`src/rtl/regfile_pkg.sv`:
```
// Shared constants and types for the register-file writeback scheduler.
package regfile_pkg;

    localparam int unsigned AW   = 5;
    localparam int unsigned DW   = 32;
    localparam int unsigned NREG = 1 << AW;

    // Writeback source; also the encoding of the arbiter's last-grant state.
    typedef enum logic {
        SRC_ALU = 1'b0,
        SRC_MEM = 1'b1
    } src_e;

    localparam logic [AW-1:0] REG_ZERO = '0;

endpackage

```
`src/rtl/regfile_wb_scheduler_if.sv`:
```
// Writeback requests, issue/query scoreboard access and register-file write port.
interface regfile_wb_scheduler_if;
    import regfile_pkg::*;

    logic          alu_valid;
    logic [AW-1:0] alu_reg;
    logic [DW-1:0] alu_data;
    logic          alu_ready;

    logic          mem_valid;
    logic [AW-1:0] mem_reg;
    logic [DW-1:0] mem_data;
    logic          mem_ready;

    logic          issue_valid;
    logic [AW-1:0] issue_reg;
    logic [AW-1:0] query_reg_1;
    logic [AW-1:0] query_reg_2;
    logic          busy_1;
    logic          busy_2;

    logic          RegWrite;
    logic [AW-1:0] write_register;
    logic [DW-1:0] write_data;

    // Pipeline side: drives requests and queries.
    modport master (
        output alu_valid, alu_reg, alu_data,
        input  alu_ready,
        output mem_valid, mem_reg, mem_data,
        input  mem_ready,
        output issue_valid, issue_reg, query_reg_1, query_reg_2,
        input  busy_1, busy_2,
        input  RegWrite, write_register, write_data
    );

    // Scheduler side.
    modport slave (
        input  alu_valid, alu_reg, alu_data,
        output alu_ready,
        input  mem_valid, mem_reg, mem_data,
        output mem_ready,
        input  issue_valid, issue_reg, query_reg_1, query_reg_2,
        output busy_1, busy_2,
        output RegWrite, write_register, write_data
    );

endinterface

```
`src/rtl/regfile_wb_scheduler_rr_arb2.sv`:
```
// Two-way round-robin arbiter. req[0]/gnt[0] is the ALU, req[1]/gnt[1] the load path.
module rr_arb2
    import regfile_pkg::*;
(
    input  logic       clk,
    input  logic       rst,
    input  logic [1:0] req,
    output logic [1:0] gnt
);

    src_e last_q;
    src_e last_d;

    // Last-grant register; reset to MEM so the ALU wins the first tie.
    always_ff @(posedge clk or posedge rst) begin
        if (rst) begin
            last_q <= SRC_MEM;
        end else begin
            last_q <= last_d;
        end
    end

    // Grant: a lone requester wins, a tie goes to the source not granted last.
    always_comb begin
        gnt = 2'b00;
        if (!rst) begin
            case (req)
                2'b01:   gnt = 2'b01;
                2'b10:   gnt = 2'b10;
                2'b11:   gnt = (last_q == SRC_MEM) ? 2'b01 : 2'b10;
                default: gnt = 2'b00;
            endcase
        end
    end

    // Last-grant follows every grant; idle cycles leave it alone.
    always_comb begin
        last_d = last_q;
        if (gnt[0]) begin
            last_d = SRC_ALU;
        end else if (gnt[1]) begin
            last_d = SRC_MEM;
        end
    end

endmodule

```
`src/rtl/regfile_wb_scheduler.sv`:
```
// Shares the register-file write port between ALU and load writeback and keeps
// a busy scoreboard of registers with a pending write.
module regfile_wb_scheduler
    import regfile_pkg::*;
(
    input logic                  clk,
    input logic                  rst,
    regfile_wb_scheduler_if.slave bus
);

    logic [1:0]      req;
    logic [1:0]      gnt;
    logic            xfer;
    logic            commit;
    logic [AW-1:0]   xfer_reg;
    logic [DW-1:0]   xfer_data;

    logic            reg_write_q;
    logic [AW-1:0]   wr_reg_q;
    logic [DW-1:0]   wr_data_q;
    logic [NREG-1:0] busy_q;
    logic [NREG-1:0] busy_d;

    assign req = {bus.mem_valid, bus.alu_valid};

    rr_arb2 u_arb (
        .clk (clk),
        .rst (rst),
        .req (req),
        .gnt (gnt)
    );

    assign bus.alu_ready = gnt[0];
    assign bus.mem_ready = gnt[1];

    // Select the granted request; writes to register 0 are accepted but dropped.
    always_comb begin
        xfer      = |gnt;
        xfer_reg  = gnt[1] ? bus.mem_reg  : bus.alu_reg;
        xfer_data = gnt[1] ? bus.mem_data : bus.alu_data;
        commit    = xfer && (xfer_reg != REG_ZERO);
    end

    // Register-file write port; index and data hold when nothing commits.
    always_ff @(posedge clk or posedge rst) begin
        if (rst) begin
            reg_write_q <= 1'b0;
            wr_reg_q    <= '0;
            wr_data_q   <= '0;
        end else begin
            reg_write_q <= commit;
            if (commit) begin
                wr_reg_q  <= xfer_reg;
                wr_data_q <= xfer_data;
            end
        end
    end

    // Scoreboard next state: clear on commit, then set on issue so a newer producer wins.
    always_comb begin
        busy_d = busy_q;
        if (commit) begin
            busy_d[xfer_reg] = 1'b0;
        end
        if (bus.issue_valid && (bus.issue_reg != REG_ZERO)) begin
            busy_d[bus.issue_reg] = 1'b1;
        end
    end

    // Scoreboard register.
    always_ff @(posedge clk or posedge rst) begin
        if (rst) begin
            busy_q <= '0;
        end else begin
            busy_q <= busy_d;
        end
    end

    assign bus.busy_1         = (bus.query_reg_1 != REG_ZERO) && busy_q[bus.query_reg_1];
    assign bus.busy_2         = (bus.query_reg_2 != REG_ZERO) && busy_q[bus.query_reg_2];
    assign bus.RegWrite       = reg_write_q;
    assign bus.write_register = wr_reg_q;
    assign bus.write_data     = wr_data_q;

endmodule

```
`src/flat_wrapper.sv`:
```
// flat-port wrapper written by rule: the top's interface ports become plain ports
module regfile_wb_scheduler_flat import regfile_pkg::*;
  (clk, rst, bus_alu_valid, bus_alu_reg, bus_alu_data, bus_alu_ready, bus_mem_valid, bus_mem_reg, bus_mem_data, bus_mem_ready, bus_issue_valid, bus_issue_reg, bus_query_reg_1, bus_query_reg_2, bus_busy_1, bus_busy_2, bus_RegWrite, bus_write_register, bus_write_data);
  regfile_wb_scheduler_if bus_i ();
  input logic clk;
  input logic rst;
  input wire logic [$bits(bus_i.alu_valid)-1:0] bus_alu_valid;
  input wire logic [$bits(bus_i.alu_reg)-1:0] bus_alu_reg;
  input wire logic [$bits(bus_i.alu_data)-1:0] bus_alu_data;
  output wire logic [$bits(bus_i.alu_ready)-1:0] bus_alu_ready;
  input wire logic [$bits(bus_i.mem_valid)-1:0] bus_mem_valid;
  input wire logic [$bits(bus_i.mem_reg)-1:0] bus_mem_reg;
  input wire logic [$bits(bus_i.mem_data)-1:0] bus_mem_data;
  output wire logic [$bits(bus_i.mem_ready)-1:0] bus_mem_ready;
  input wire logic [$bits(bus_i.issue_valid)-1:0] bus_issue_valid;
  input wire logic [$bits(bus_i.issue_reg)-1:0] bus_issue_reg;
  input wire logic [$bits(bus_i.query_reg_1)-1:0] bus_query_reg_1;
  input wire logic [$bits(bus_i.query_reg_2)-1:0] bus_query_reg_2;
  output wire logic [$bits(bus_i.busy_1)-1:0] bus_busy_1;
  output wire logic [$bits(bus_i.busy_2)-1:0] bus_busy_2;
  output wire logic [$bits(bus_i.RegWrite)-1:0] bus_RegWrite;
  output wire logic [$bits(bus_i.write_register)-1:0] bus_write_register;
  output wire logic [$bits(bus_i.write_data)-1:0] bus_write_data;
  assign bus_i.alu_valid = bus_alu_valid;
  assign bus_i.alu_reg = bus_alu_reg;
  assign bus_i.alu_data = bus_alu_data;
  assign bus_alu_ready = bus_i.alu_ready;
  assign bus_i.mem_valid = bus_mem_valid;
  assign bus_i.mem_reg = bus_mem_reg;
  assign bus_i.mem_data = bus_mem_data;
  assign bus_mem_ready = bus_i.mem_ready;
  assign bus_i.issue_valid = bus_issue_valid;
  assign bus_i.issue_reg = bus_issue_reg;
  assign bus_i.query_reg_1 = bus_query_reg_1;
  assign bus_i.query_reg_2 = bus_query_reg_2;
  assign bus_busy_1 = bus_i.busy_1;
  assign bus_busy_2 = bus_i.busy_2;
  assign bus_RegWrite = bus_i.RegWrite;
  assign bus_write_register = bus_i.write_register;
  assign bus_write_data = bus_i.write_data;
  regfile_wb_scheduler u_core (.clk(clk), .rst(rst), .bus(bus_i));
endmodule
```
`config.mk`:
```
export PLATFORM = asap7
export DESIGN_NAME = regfile_wb_scheduler_flat
export DESIGN_NICKNAME = d
export VERILOG_FILES = /design/src/rtl/regfile_pkg.sv /design/src/rtl/regfile_wb_scheduler_if.sv /design/src/rtl/regfile_wb_scheduler_rr_arb2.sv /design/src/rtl/regfile_wb_scheduler.sv /design/src/flat_wrapper.sv
export SDC_FILE = /design/constraint.sdc
export NUM_CORES = 1
export LEC_CHECK = 0
export BUFFER_PORTS_ARGS = -buffer_cell BUFx2_ASAP7_75t_R
export CAP_MARGIN = 20
export CORE_ASPECT_RATIO = 0.9
export CORE_MARGIN = 1
export CORE_UTILIZATION = 49
export CORNER = WC
export DETAILED_ROUTE_END_ITERATION = 10
export GPL_ROUTABILITY_DRIVEN = 1
export PLACE_DENSITY = 0.78
export SLEW_MARGIN = 20
export SYNTH_ARGS = -nofsm -noshare
export SYNTH_HDL_FRONTEND = slang
export SYNTH_SLANG_ARGS = --single-unit
```
`constraint.sdc`:
```
# times in ps, capacitances in fF
create_clock -name clk -period 714 [get_ports clk]
set_input_delay 35.7 -clock clk [delete_from_list [all_inputs] [get_ports clk]]
set_output_delay 35.7 -clock clk [all_outputs]
set_load 1 [all_outputs]
```
* Yosys cells after proc, flatten, opt, wreduce, memory -nomap -nowiden
Index checks and enable logic that the tools add are counted.
** Operators by class
- Order comparisons :: 6
- Equal/unequal tests :: 3
- Mux-type cells :: 17
- Bitwise logic cells :: 3
- Reduce and logical (&&, ||, !) cells :: 12
** Operator list (number)
- $mux W32 :: 3
- $and A32 B32 Y32 :: 1
- $not A32 Y32 :: 1
- $or A32 B32 Y32 :: 1
- $lt A5 B6 Y1 const B :: 4
- $reduce_bool A5 Y1 :: 4
- $bmux W1 S5 :: 2
- $demux W1 S5 :: 2
- $ge A5 B1 Y1 const B :: 2
- $logic_and A1 B1 Y1 :: 6
- $mux W1 :: 6
- $pmux W2 S3 :: 1
- $mux W5 :: 1
- $eq A2 B2 Y1 const B :: 2
- $mux W2 :: 2
- $eq A2 B1 Y1 const B :: 1
- $reduce_bool A2 Y1 :: 1
- $reduce_or A2 Y1 :: 1
** Storage, ports and cells
- Flip-flop bits (word level) :: 71
- Input port bits :: 94
- Output and inout bits :: 42
- Word-level logic and storage cells :: 46

* Depth between registers and ports, before layout
Gate-level depths: netlist of the first run.
- Word-level depth :: 13
- Mapped depth :: 9

* Hierarchy
From an unflattened synthesis of the first run, not the netlist that was laid out.
** Second synthesis, totals
- Cell total of the unflattened synthesis :: 541
- Area, all modules :: 68.089 sq um
** By module, submodules not included
- regfile_wb_scheduler :: times used 1, cells an instance 530, area an instance 66.849 sq um, seq. area each 26.157 sq um
- rr_arb2 :: times used 1, cells an instance 11, area an instance 1.239 sq um, seq. area each 0.379 sq um

* Least setup slack after synthesis of the first run
Ideal clock, no wire load.
- Path type :: input port to flip-flop
- From :: in rst
- To :: reg u_core.busy_q[28]
- Setup time :: 11.2 ps
- Arrival :: 706.7 ps
- Data required time :: 702.8 ps
- Slack :: -3.8 ps
- Stages :: 7
- Buffers on the path :: 1
- Cells stage by stage :: INVx1 -> AND3x1 -> AO32x1 -> AND3x1 -> NAND2x1 -> AO32x1 -> BUFx2
** Between the ends
- Elaborated cells between the ends (all ways) :: 15
- Classes of those cells :: order compare (2); mux (6); bitwise (3); reduce/logical (4)
** RTL lines
- start, declared :: line flat_wrapper.sv:6 : input logic rst;
- $mux W2 (*) :: line regfile_wb_scheduler_rr_arb2.sv:26 : if (!rst) begin
- net bus_alu_ready :: line flat_wrapper.sv:10 : output wire logic [$bits(bus_i.alu_ready)-1:0] bus_alu_ready;
- $reduce_or A2 Y1 (*) :: line regfile_wb_scheduler.sv:38 : xfer = |gnt;
- $logic_and A1 B1 Y1 (*) :: line regfile_wb_scheduler.sv:41 : commit = xfer && (xfer_reg != REG_ZERO);
- $mux W32 (*) :: line regfile_wb_scheduler.sv:62 : if (commit) begin
- $or A32 B32 Y32 (no source line)
- $mux W32 (*) :: line regfile_wb_scheduler.sv:65 : if (bus.issue_valid && (bus.issue_reg != REG_ZERO)) begin
- net u_core.busy_d[28] :: line regfile_wb_scheduler.sv:22 : logic [NREG-1:0] busy_d;
- end signal, assigned :: line regfile_wb_scheduler.sv:75 : busy_q <= busy_d;
- end, declared :: line regfile_wb_scheduler.sv:21 : logic [NREG-1:0] busy_q;
Mark *: on every way through the listed nets, which the timed path passes. The rest lies on a longest branch.
A chain may end at the register's enable or synchronous reset.

* Worst setup path after layout of the first run
- From :: reg u_core.u_arb.last_q
- To :: reg u_core.busy_q[31]
** Between the ends
- Longest elaborated chain between the ends :: 13
- Elaborated cells between the ends (all ways) :: 17
- Classes of those cells :: order compare (2); mux (8); bitwise (3); reduce/logical (4)
** Ends and longest elaborated chain
- start, declared :: line regfile_wb_scheduler_rr_arb2.sv:11 : src_e last_q;
- start signal, assigned :: line regfile_wb_scheduler_rr_arb2.sv:19 : last_q <= last_d;
- $mux W2 (*) :: line regfile_wb_scheduler_rr_arb2.sv:30 : 2'b11: gnt = (last_q == SRC_MEM) ? 2'b01 : 2'b10;
- $pmux W2 S3 (*) :: line regfile_wb_scheduler_rr_arb2.sv:27 : case (req)
- $mux W2 (*) :: line regfile_wb_scheduler_rr_arb2.sv:26
- $mux W5 :: line regfile_wb_scheduler.sv:39 : xfer_reg = gnt[1] ? bus.mem_reg : bus.alu_reg;
- $lt A5 B6 Y1 (implied by the code) or $ge A5 B1 Y1 (tied branches) :: line regfile_wb_scheduler.sv:63 : busy_d[xfer_reg] = 1'b0;
- $logic_and A1 B1 Y1 (implied by the code) :: line regfile_wb_scheduler.sv:63
- $mux W1 (implied by the code) :: line regfile_wb_scheduler.sv:63
- $demux W1 S5 :: line regfile_wb_scheduler.sv:63
- $not A32 Y32 (no source line)
- $and A32 B32 Y32 (no source line)
- $mux W32 (*) :: line regfile_wb_scheduler.sv:62
- $or A32 B32 Y32 (no source line)
- $mux W32 (*) :: line regfile_wb_scheduler.sv:65
Mark *: on every way between the ends. The rest lies on a longest branch, timed or not.

==> results.yml, run 1 <==
floorplan:
  die_y_um: 13.09
  initial_core_util_pct: 50.54
  core_um2: 132.4
  ioPinCount: 136
  die_x_um: 14.32
  core.rowCount: 40
  die_area_um2: 187.3
routing:
  wl_per_cell_um: 1.984
  drt_first_pass_iters: 4
  drt_wl_total_um: 1627
  ant_nets: 0
  vias: 5664
  drc: 0
  drt_iter0_markers: 160
  viasPerCell: 6.907
synth:
  ys_seq_elements: 70
  syn_avg_cell_area_um2: 0.1248
  netlist_instances: 536
  synth_cell_type_count: 28
  synth_warnings: 1
  seq_area_frac_synth_pct: 39.66
  synth_area_um2: 66.91
grt:
  grt_pass1_wl_um: 2608
  gr-usage-all-layers_pct: 10.73
  overflow: 0
  grt_pass1_vias: 5473
  grt_max_degree: 42
finish:
  multi_input_area_um2: 34.25
  drive_gt1_share_pct: 38.24
  fin_nets: 829
  regArea_um2: 26.54
  antenna_cells: 0
  n_fill_cell: 694
  instances_no_fill: 820
  area_growth_pct: 24.06
setup_path:
  critPathMaxFanout: 41
  critPathArrivalTime_ps: 657
  crit_required_ps: 775
  crit_chain: "INVx1, AO211x2, INVx2, BUFx2, NAND2x1, AOI22x1, NAND2x1, AO32x1, BUFx2"
  cpPeakStageDelay_ps: 113
  r2r_cells: 9
  worstSetupPathType: "register to register"
  crit_path_end_kind: "register"
  cp_slowest_cell: "DFFASRHQNx1"
  critPathLaunchType: "register"
clock_network:
  post_cts_resized: 0
  clkLatencyLatePin_ps: 89
  postCtsSetupRepairBufs: 0
  cts_buffer_depth: 2
  cts_tree: "built"
  clk_pin_slew_worst_paths_ps: 32
  cts_root_buf: "BUFx4"
  htree_levels: 3
  cts_sinks: 70
  cts_buffers: 9
job:
  drv_cap: 0
timing:
  fin_crit_sh_pct: 83.52
  skew_ps: 5.419
  min_period_ps: 596.4
  hold_ws_ps: 7.868
  setup_tns_ps: 0
  fmax_mhz: 1677
  drv_slew: 0
  setup_viol: 0
  tightest_slew_ps: 205.6
  hold_viol: 0
  maxSlewHeadroom_pct: 35.74
  rsz0062_at_grt: "no"
min_path:
  hold_path_class: "input port to register"
  hold_path_depth: 3
power:
  sw_frac_of_total_pct: 31.39
  ir_drop_v: 0.001344
  powerDensity_mw_per_mm2: 3697
  pwr-share-clk_pct: 23.0
  comb_power_share_pct: 35.8
  seqPwrFrac_pct: 41.1
  p_leak_nw: 787.3
  intPower_w: 0.0002098
  power.switching_w: 0.00009633
placement:
  port_buffers: 135
  place.gp.congestion: 0.5991
  dp.cells: 798
  dp_hpwl_um: 1314
run_status:
  status: "completed"
-- path summary, 6_finish.rpt --
check,startpoint,endpoint,slack (ps)
setup / recovery,u_core.u_arb.last_q,u_core.busy_q[31],118
hold / removal,bus_issue_reg[3],u_core.busy_q[3],8
setup reg to reg,u_core.u_arb.last_q,u_core.busy_q[31],118
hold reg to reg,u_core.bus.write_register[1],u_core.bus.write_register[1],83
max in group asynchronous,rst,u_core.bus.write_data[20],448
min in group asynchronous,rst,u_core.bus.write_data[2],16
-- what timing repair did --
action                                  in CTS  in global routing
endpoints found under the setup margin       0                  0
hold endpoints to repair                    34                  0
hold buffers                                 6                  0
-- layout make-up --
| type | instances | share of cell area (%) |
|---|---|---|
| clock buffer | 15 | 2.354 |
| clock inverter | 1 | 0.08783 |
| inverter | 83 | 4.426 |
| multi-input combinational | 353 | 41.26 |
| sequential | 70 | 31.97 |
| tap | 80 | 2.810 |
| tie | 70 | 3.689 |
| timing repair buffer | 148 | 13.40 |
-- metal layers --
layer / track usage (%) / part of all wire [%] / wire length (um) / up-vias
M1: - / - / - / 2150
M7: 0 / 0 / 0 / -
M6: 0 / 0 / 0 / 0
M5: 3.418 / 5.0 / 82 / 0
M2: 22.21 / 34 / 551 / 3010
M4: 4.450 / 12 / 197 / 77
M3: 22.46 / 49 / 796 / 427
-- cell usage in the layout (no fill, tap or decap) --
cell type and n:
INVx2 1, OR5x1 2, AO21x1 69, AO21x2 1, OA21x2 39, AO211x2 1
OAI21x1 31, OR4x1 3, INVx1 81, AND4x1 6, NAND2x1 39, OR2x2 1
BUFx2 146, AO32x1 3, NOR2x1 3, OA22x2 2, AOI211x1 3, AND5x1 1
OR3x1 58, TIEHIx1 70, AOI21x1 3, BUFx6f 1, AO33x2 1, AND2x2 45
BUFx8 2, BUFx4 9, INVx3 2, AOI22x1 2, BUFx10 5, DFFASRHQNx1 70
OA211x2 27, AND3x1 13
-- cells by family after synthesis --
logic type	count (synthesis)	share of synthesized area [%]
AOI/OAI and AO/OA	182	28.48
buffers and inverters	112	9.109
DFF	70	39.66
other	1	0.06537
and+or+nand+nor	171	22.68
-- power groups by stage --
stage               Sequential, W  Combinational, W  Clock [W]
CTS                      0.000126          0.000110  0.0000708
finish                   0.000126          0.000110  0.0000707
global route             0.000128          0.000116  0.0000739
global placement         0.000128          0.000106          0
detailed placement       0.000128          0.000109          0
floorplan                0.000126         0.0000840          0
-- flip-flops by register name (all words and copies together), names as in the netlist --
name	count
u_core.bus.write_register	5
u_core.bus.RegWrite	1
u_core.bus.write_data	32
u_core.busy_q	31
u_core.u_arb.last_q	1
-- stage by stage --
stage | worst slack [ps] | instance area (um2) | util, % | power [W]
after floorplan | 197.6 | 69.94 | - | 0.0002097
after global placement | 157.1 | 80.13 | 60.53 | 0.0002337
after detailed placement | 140.9 | 80.54 | 60.84 | 0.0002370
after CTS | 122.4 | 83.00 | 62.70 | 0.0003069
after global routing | 90.66 | 83.00 | 62.70 | 0.0003176
final | 117.6 | 83.00 | 62.70 | 0.0003069
-- synth_stat cells --
master,instances,area share (%)
AND2x2,45,5.9
AND3x1,13,1.7
AND4x1,6,0.92
AND5x1,1,0.17
AO211x2,1,0.35
AO21x1,70,9.2
AO32x1,3,0.52
AO33x2,1,0.22
AOI211x1,3,0.78
AOI21x1,3,0.52
AOI22x1,2,0.44
BUFx12f,1,0.39
BUFx2,26,2.8
BUFx6f,2,0.44
DFFASRHQNx1,70,40
INVx1,82,5.4
INVx2,1,0.087
NAND2x1,39,5.1
NOR2x1,3,0.39
OA211x2,27,4.7
OA21x2,39,5.9
OA22x2,2,0.44
OAI21x1,31,5.4
OR2x2,1,0.13
OR3x1,58,7.6
OR4x1,3,0.46
OR5x1,2,0.35
TIEHIx1,1,0.065
-- worst max-delay path, delay by kind of cell (launching register included) --
kind                   cells  cell delay, ps
buffers and inverters      4             175
AO/OA/AOI/OAI              3             166
flip-flops                 1             113
AND/OR/NAND/NOR            2             110
(Power assumes the default switching activity.)
==> run 2, diff against run 1 <==
--- a/config.mk
+++ b/config.mk
@@ -5,15 +5,16 @@
 export SDC_FILE = /design/constraint.sdc
 export NUM_CORES = 1
 export LEC_CHECK = 0
+export ABC_AREA = 1
 export BUFFER_PORTS_ARGS = -buffer_cell BUFx2_ASAP7_75t_R
 export CAP_MARGIN = 20
 export CORE_ASPECT_RATIO = 0.9
 export CORE_MARGIN = 1
-export CORE_UTILIZATION = 49
+export CORE_UTILIZATION = 50
 export CORNER = WC
 export DETAILED_ROUTE_END_ITERATION = 10
 export GPL_ROUTABILITY_DRIVEN = 1
-export PLACE_DENSITY = 0.78
+export PLACE_DENSITY = 0.79
 export SLEW_MARGIN = 20
 export SYNTH_ARGS = -nofsm -noshare
 export SYNTH_HDL_FRONTEND = slang
==> constraint.sdc (replaced) <==
# times in ps, capacitances in fF
create_clock -name clk -period 515 [get_ports clk]
set_input_delay 25.75 -clock clk [delete_from_list [all_inputs] [get_ports clk]]
set_output_delay 25.75 -clock clk [all_outputs]
set_load 1 [all_outputs]
==> run 2 against run 1 <==
Net effect:
- sequential power grew 40%
- maximum frequency grew 18%
- sequential share of layout area shrank 3.5 points
==> results.yml, run 2 <==
synth:
  netlist_instances: 600
  synth_most_common_cell: "NAND2x1"
  ys_top_cells_by_count: "95 x NAND2x1, 71 x INVx1, 70 x DFFASRHQNx1"
  seq_area_frac_synth_pct: 34.86
  syn_avg_cell_area_um2: 0.1269
  synth_area_um2: 76.12
  synth_warnings: 1
  async_flop_share_pct: 100.0
  synth_ff_type: "DFFASRHQNx1"
  yosysTopAreaCellShare_pct: 34.86
  yosysTopAreaCell: "DFFASRHQNx1"
  ys_seq_elements: 70
  synth_cell_type_count: 29
  yosys-top-cells-area: "DFFASRHQNx1 35%, NAND2x1 11%, OAI21x1 9.3%"
grt:
  overflow: 0
  grt_pass1_vias: 5734
  grt_pass1_wl_um: 2746
  grt_max_degree: 72
  gr-usage-all-layers_pct: 10.19
clock_network:
  clk_pin_slew_worst_paths_ps: 32
  cts_sinks: 70
  cts_root_buf: "BUFx4"
  htree_levels: 3
  cts_tree: "built"
  cts_buffers: 9
  clkLatencyLatePin_ps: 91
  cts_buffer_depth: 2
placement:
  dp_hpwl_um: 1341
  dp.cells: 868
  placed_cell_area_um2: 88.72
  port_buffers: 135
  place.gp.congestion: 0.6106
finish:
  antenna_cells: 0
  final_common_cell: "BUFx2"
  fin_nets: 923
  largest_reg_flops: 32
  postLayoutCoreUtil_pct: 61.85
  area_growth_pct: 22.26
  drive_gt1_share_pct: 30.89
  instances_no_fill: 918
  layout_common_cells: "179 x BUFx2, 95 x NAND2x1, 71 x INVx1, 70 x DFFASRHQNx1, 70 x TIEHIx1"
  fin_area_um2: 93.06
timing:
  tightest_slew_ps: 201.8
  skew_ps: 6.528
  setup_viol: 0
  fin_crit_sh_pct: 98.02
  fmax_mhz: 1981
  maxSlewHeadroom_pct: 36.92
  min_period_ps: 504.8
  drv_slew: 0
  hold_viol: 0
  hold_ws_ps: 4.763
setup_path:
  r2r_slack_ps: 10
  critPathArrivalTime_ps: 564
  critPathLaunchType: "register"
  crit_path_start: "u_core.u_arb.last_q"
  r2r-end: "u_core.bus.write_data[16]"
  r2r_start: "u_core.u_arb.last_q"
  r2r_cells: 10
  endpoint: "u_core.bus.write_data[16]"
  worstSetupPathType: "register to register"
  crit_required_ps: 575
  crit_path_end_kind: "register"
  critPathMaxFanout: 35
routing:
  drt_iter0_markers: 148
  drt_first_pass_iters: 4
  ant_nets: 0
  drc: 0
  vias: 6057
  wl_per_cell_um: 1.842
  drt_wl_total_um: 1691
  viasPerCell: 6.598
job:
  drv_cap: 0
floorplan:
  die_area_um2: 205.7
  die_y_um: 13.71
  core.rowCount: 43
  ioPinCount: 136
  core_um2: 150.5
  initial_core_util_pct: 50.59
  die_x_um: 15.01
min_path:
  hold_path_class: "input port to register"
power:
  sw_frac_of_total_pct: 35.97
  p_total_w: 0.0004103
  p_leak_nw: 833.9
  powerDensity_mw_per_mm2: 4409
  ir_drop_v: 0.002291
  intPower_w: 0.0002619
  power.switching_w: 0.0001476
  comb_power_share_pct: 36.0
  seqPwrFrac_pct: 43.1
  pwr-share-clk_pct: 20.9
run_status:
  status: "completed"
-- run 2: worst max-delay path, stage by stage (launching register included) --
cell,delay (ps)
DFFASRHQNx1,108
INVx3,26
NAND2x2,34
NAND2x2,55
NAND2x1,29
OAI21x1,22
NOR2x1,35
AOI21x1,22
BUFx8,63
NAND2x1,36
NAND2x2,21
-- run 2: routing by layer --
metal	wire length (um)	global-route usage [%]	vias to the layer above	share of wire, %
M1	-	-	2340	-
M2	596	22.32	3174	35
M3	781	18.82	438	46
M4	219	4.875	103	13
M5	94	4.404	2	5.6
M6	0	0	0	0
M7	0	0	-	0
-- run 2: cell type report --
cell class	instances	area (um2)
clock buffer	14	1.648
timing repair buffer	181	13.43
tie	70	3.062
inverter	74	3.324
sequential	70	26.54
fill	794	57.40
tap	86	2.508
multi-input combinational	423	42.56
-- run 2: cells by family after synthesis --
logic type | Yosys count | synth area share, %
compound gates | 153 | 21.30
buf+inv | 106 | 9.174
flops | 70 | 34.86
simple gates | 270 | 34.61
other cells | 1 | 0.05746
-- run 2: timing repair --
item,4_1_cts,5_1_grt
cloned,0,0
hold endpoints to repair,32,1
pin swaps,0,1
setup buffers,0,3
hold buffers,32,1
endpoints found under the setup margin,11,53
resized for setup,1,2
-- run 2: power groups by stage --
stage / sequential (W) / clock, W / combinational, W
after floorplan: 0.000173 / 0 / 0.000114
after global placement: 0.000179 / 0 / 0.000141
after detailed placement: 0.000179 / 0 / 0.000143
after CTS: 0.000177 / 0.0000862 / 0.000147
after global routing: 0.000178 / 0.0000903 / 0.000156
final: 0.000177 / 0.0000856 / 0.000148
-- run 2: through the flow --
step           setup TNS, ps  setup slack (ps)
6_report                   0             10.18
5_1_grt               -1.186           -0.8210
4_1_cts                    0            0.8715
3_5_place_dp          -21.83            -4.576
3_3_place_gp               0             9.829
2_1_floorplan              0             39.18
-- run 2: worst min path at each step --
stage	start	cells after the start	slack [ps]	to
final	bus_issue_reg[3]	4	5	u_core.busy_q[2]
after global routing	bus_issue_reg[3]	4	3	u_core.busy_q[2]
after CTS	bus_issue_reg[1]	3	0.8	u_core.busy_q[24]
after detailed placement	u_core.busy_q[11]	1	90	u_core.busy_q[11]
after global placement	u_core.busy_q[24]	1	90	u_core.busy_q[24]
after floorplan	bus_issue_reg[1]	2	38	u_core.busy_q[21]
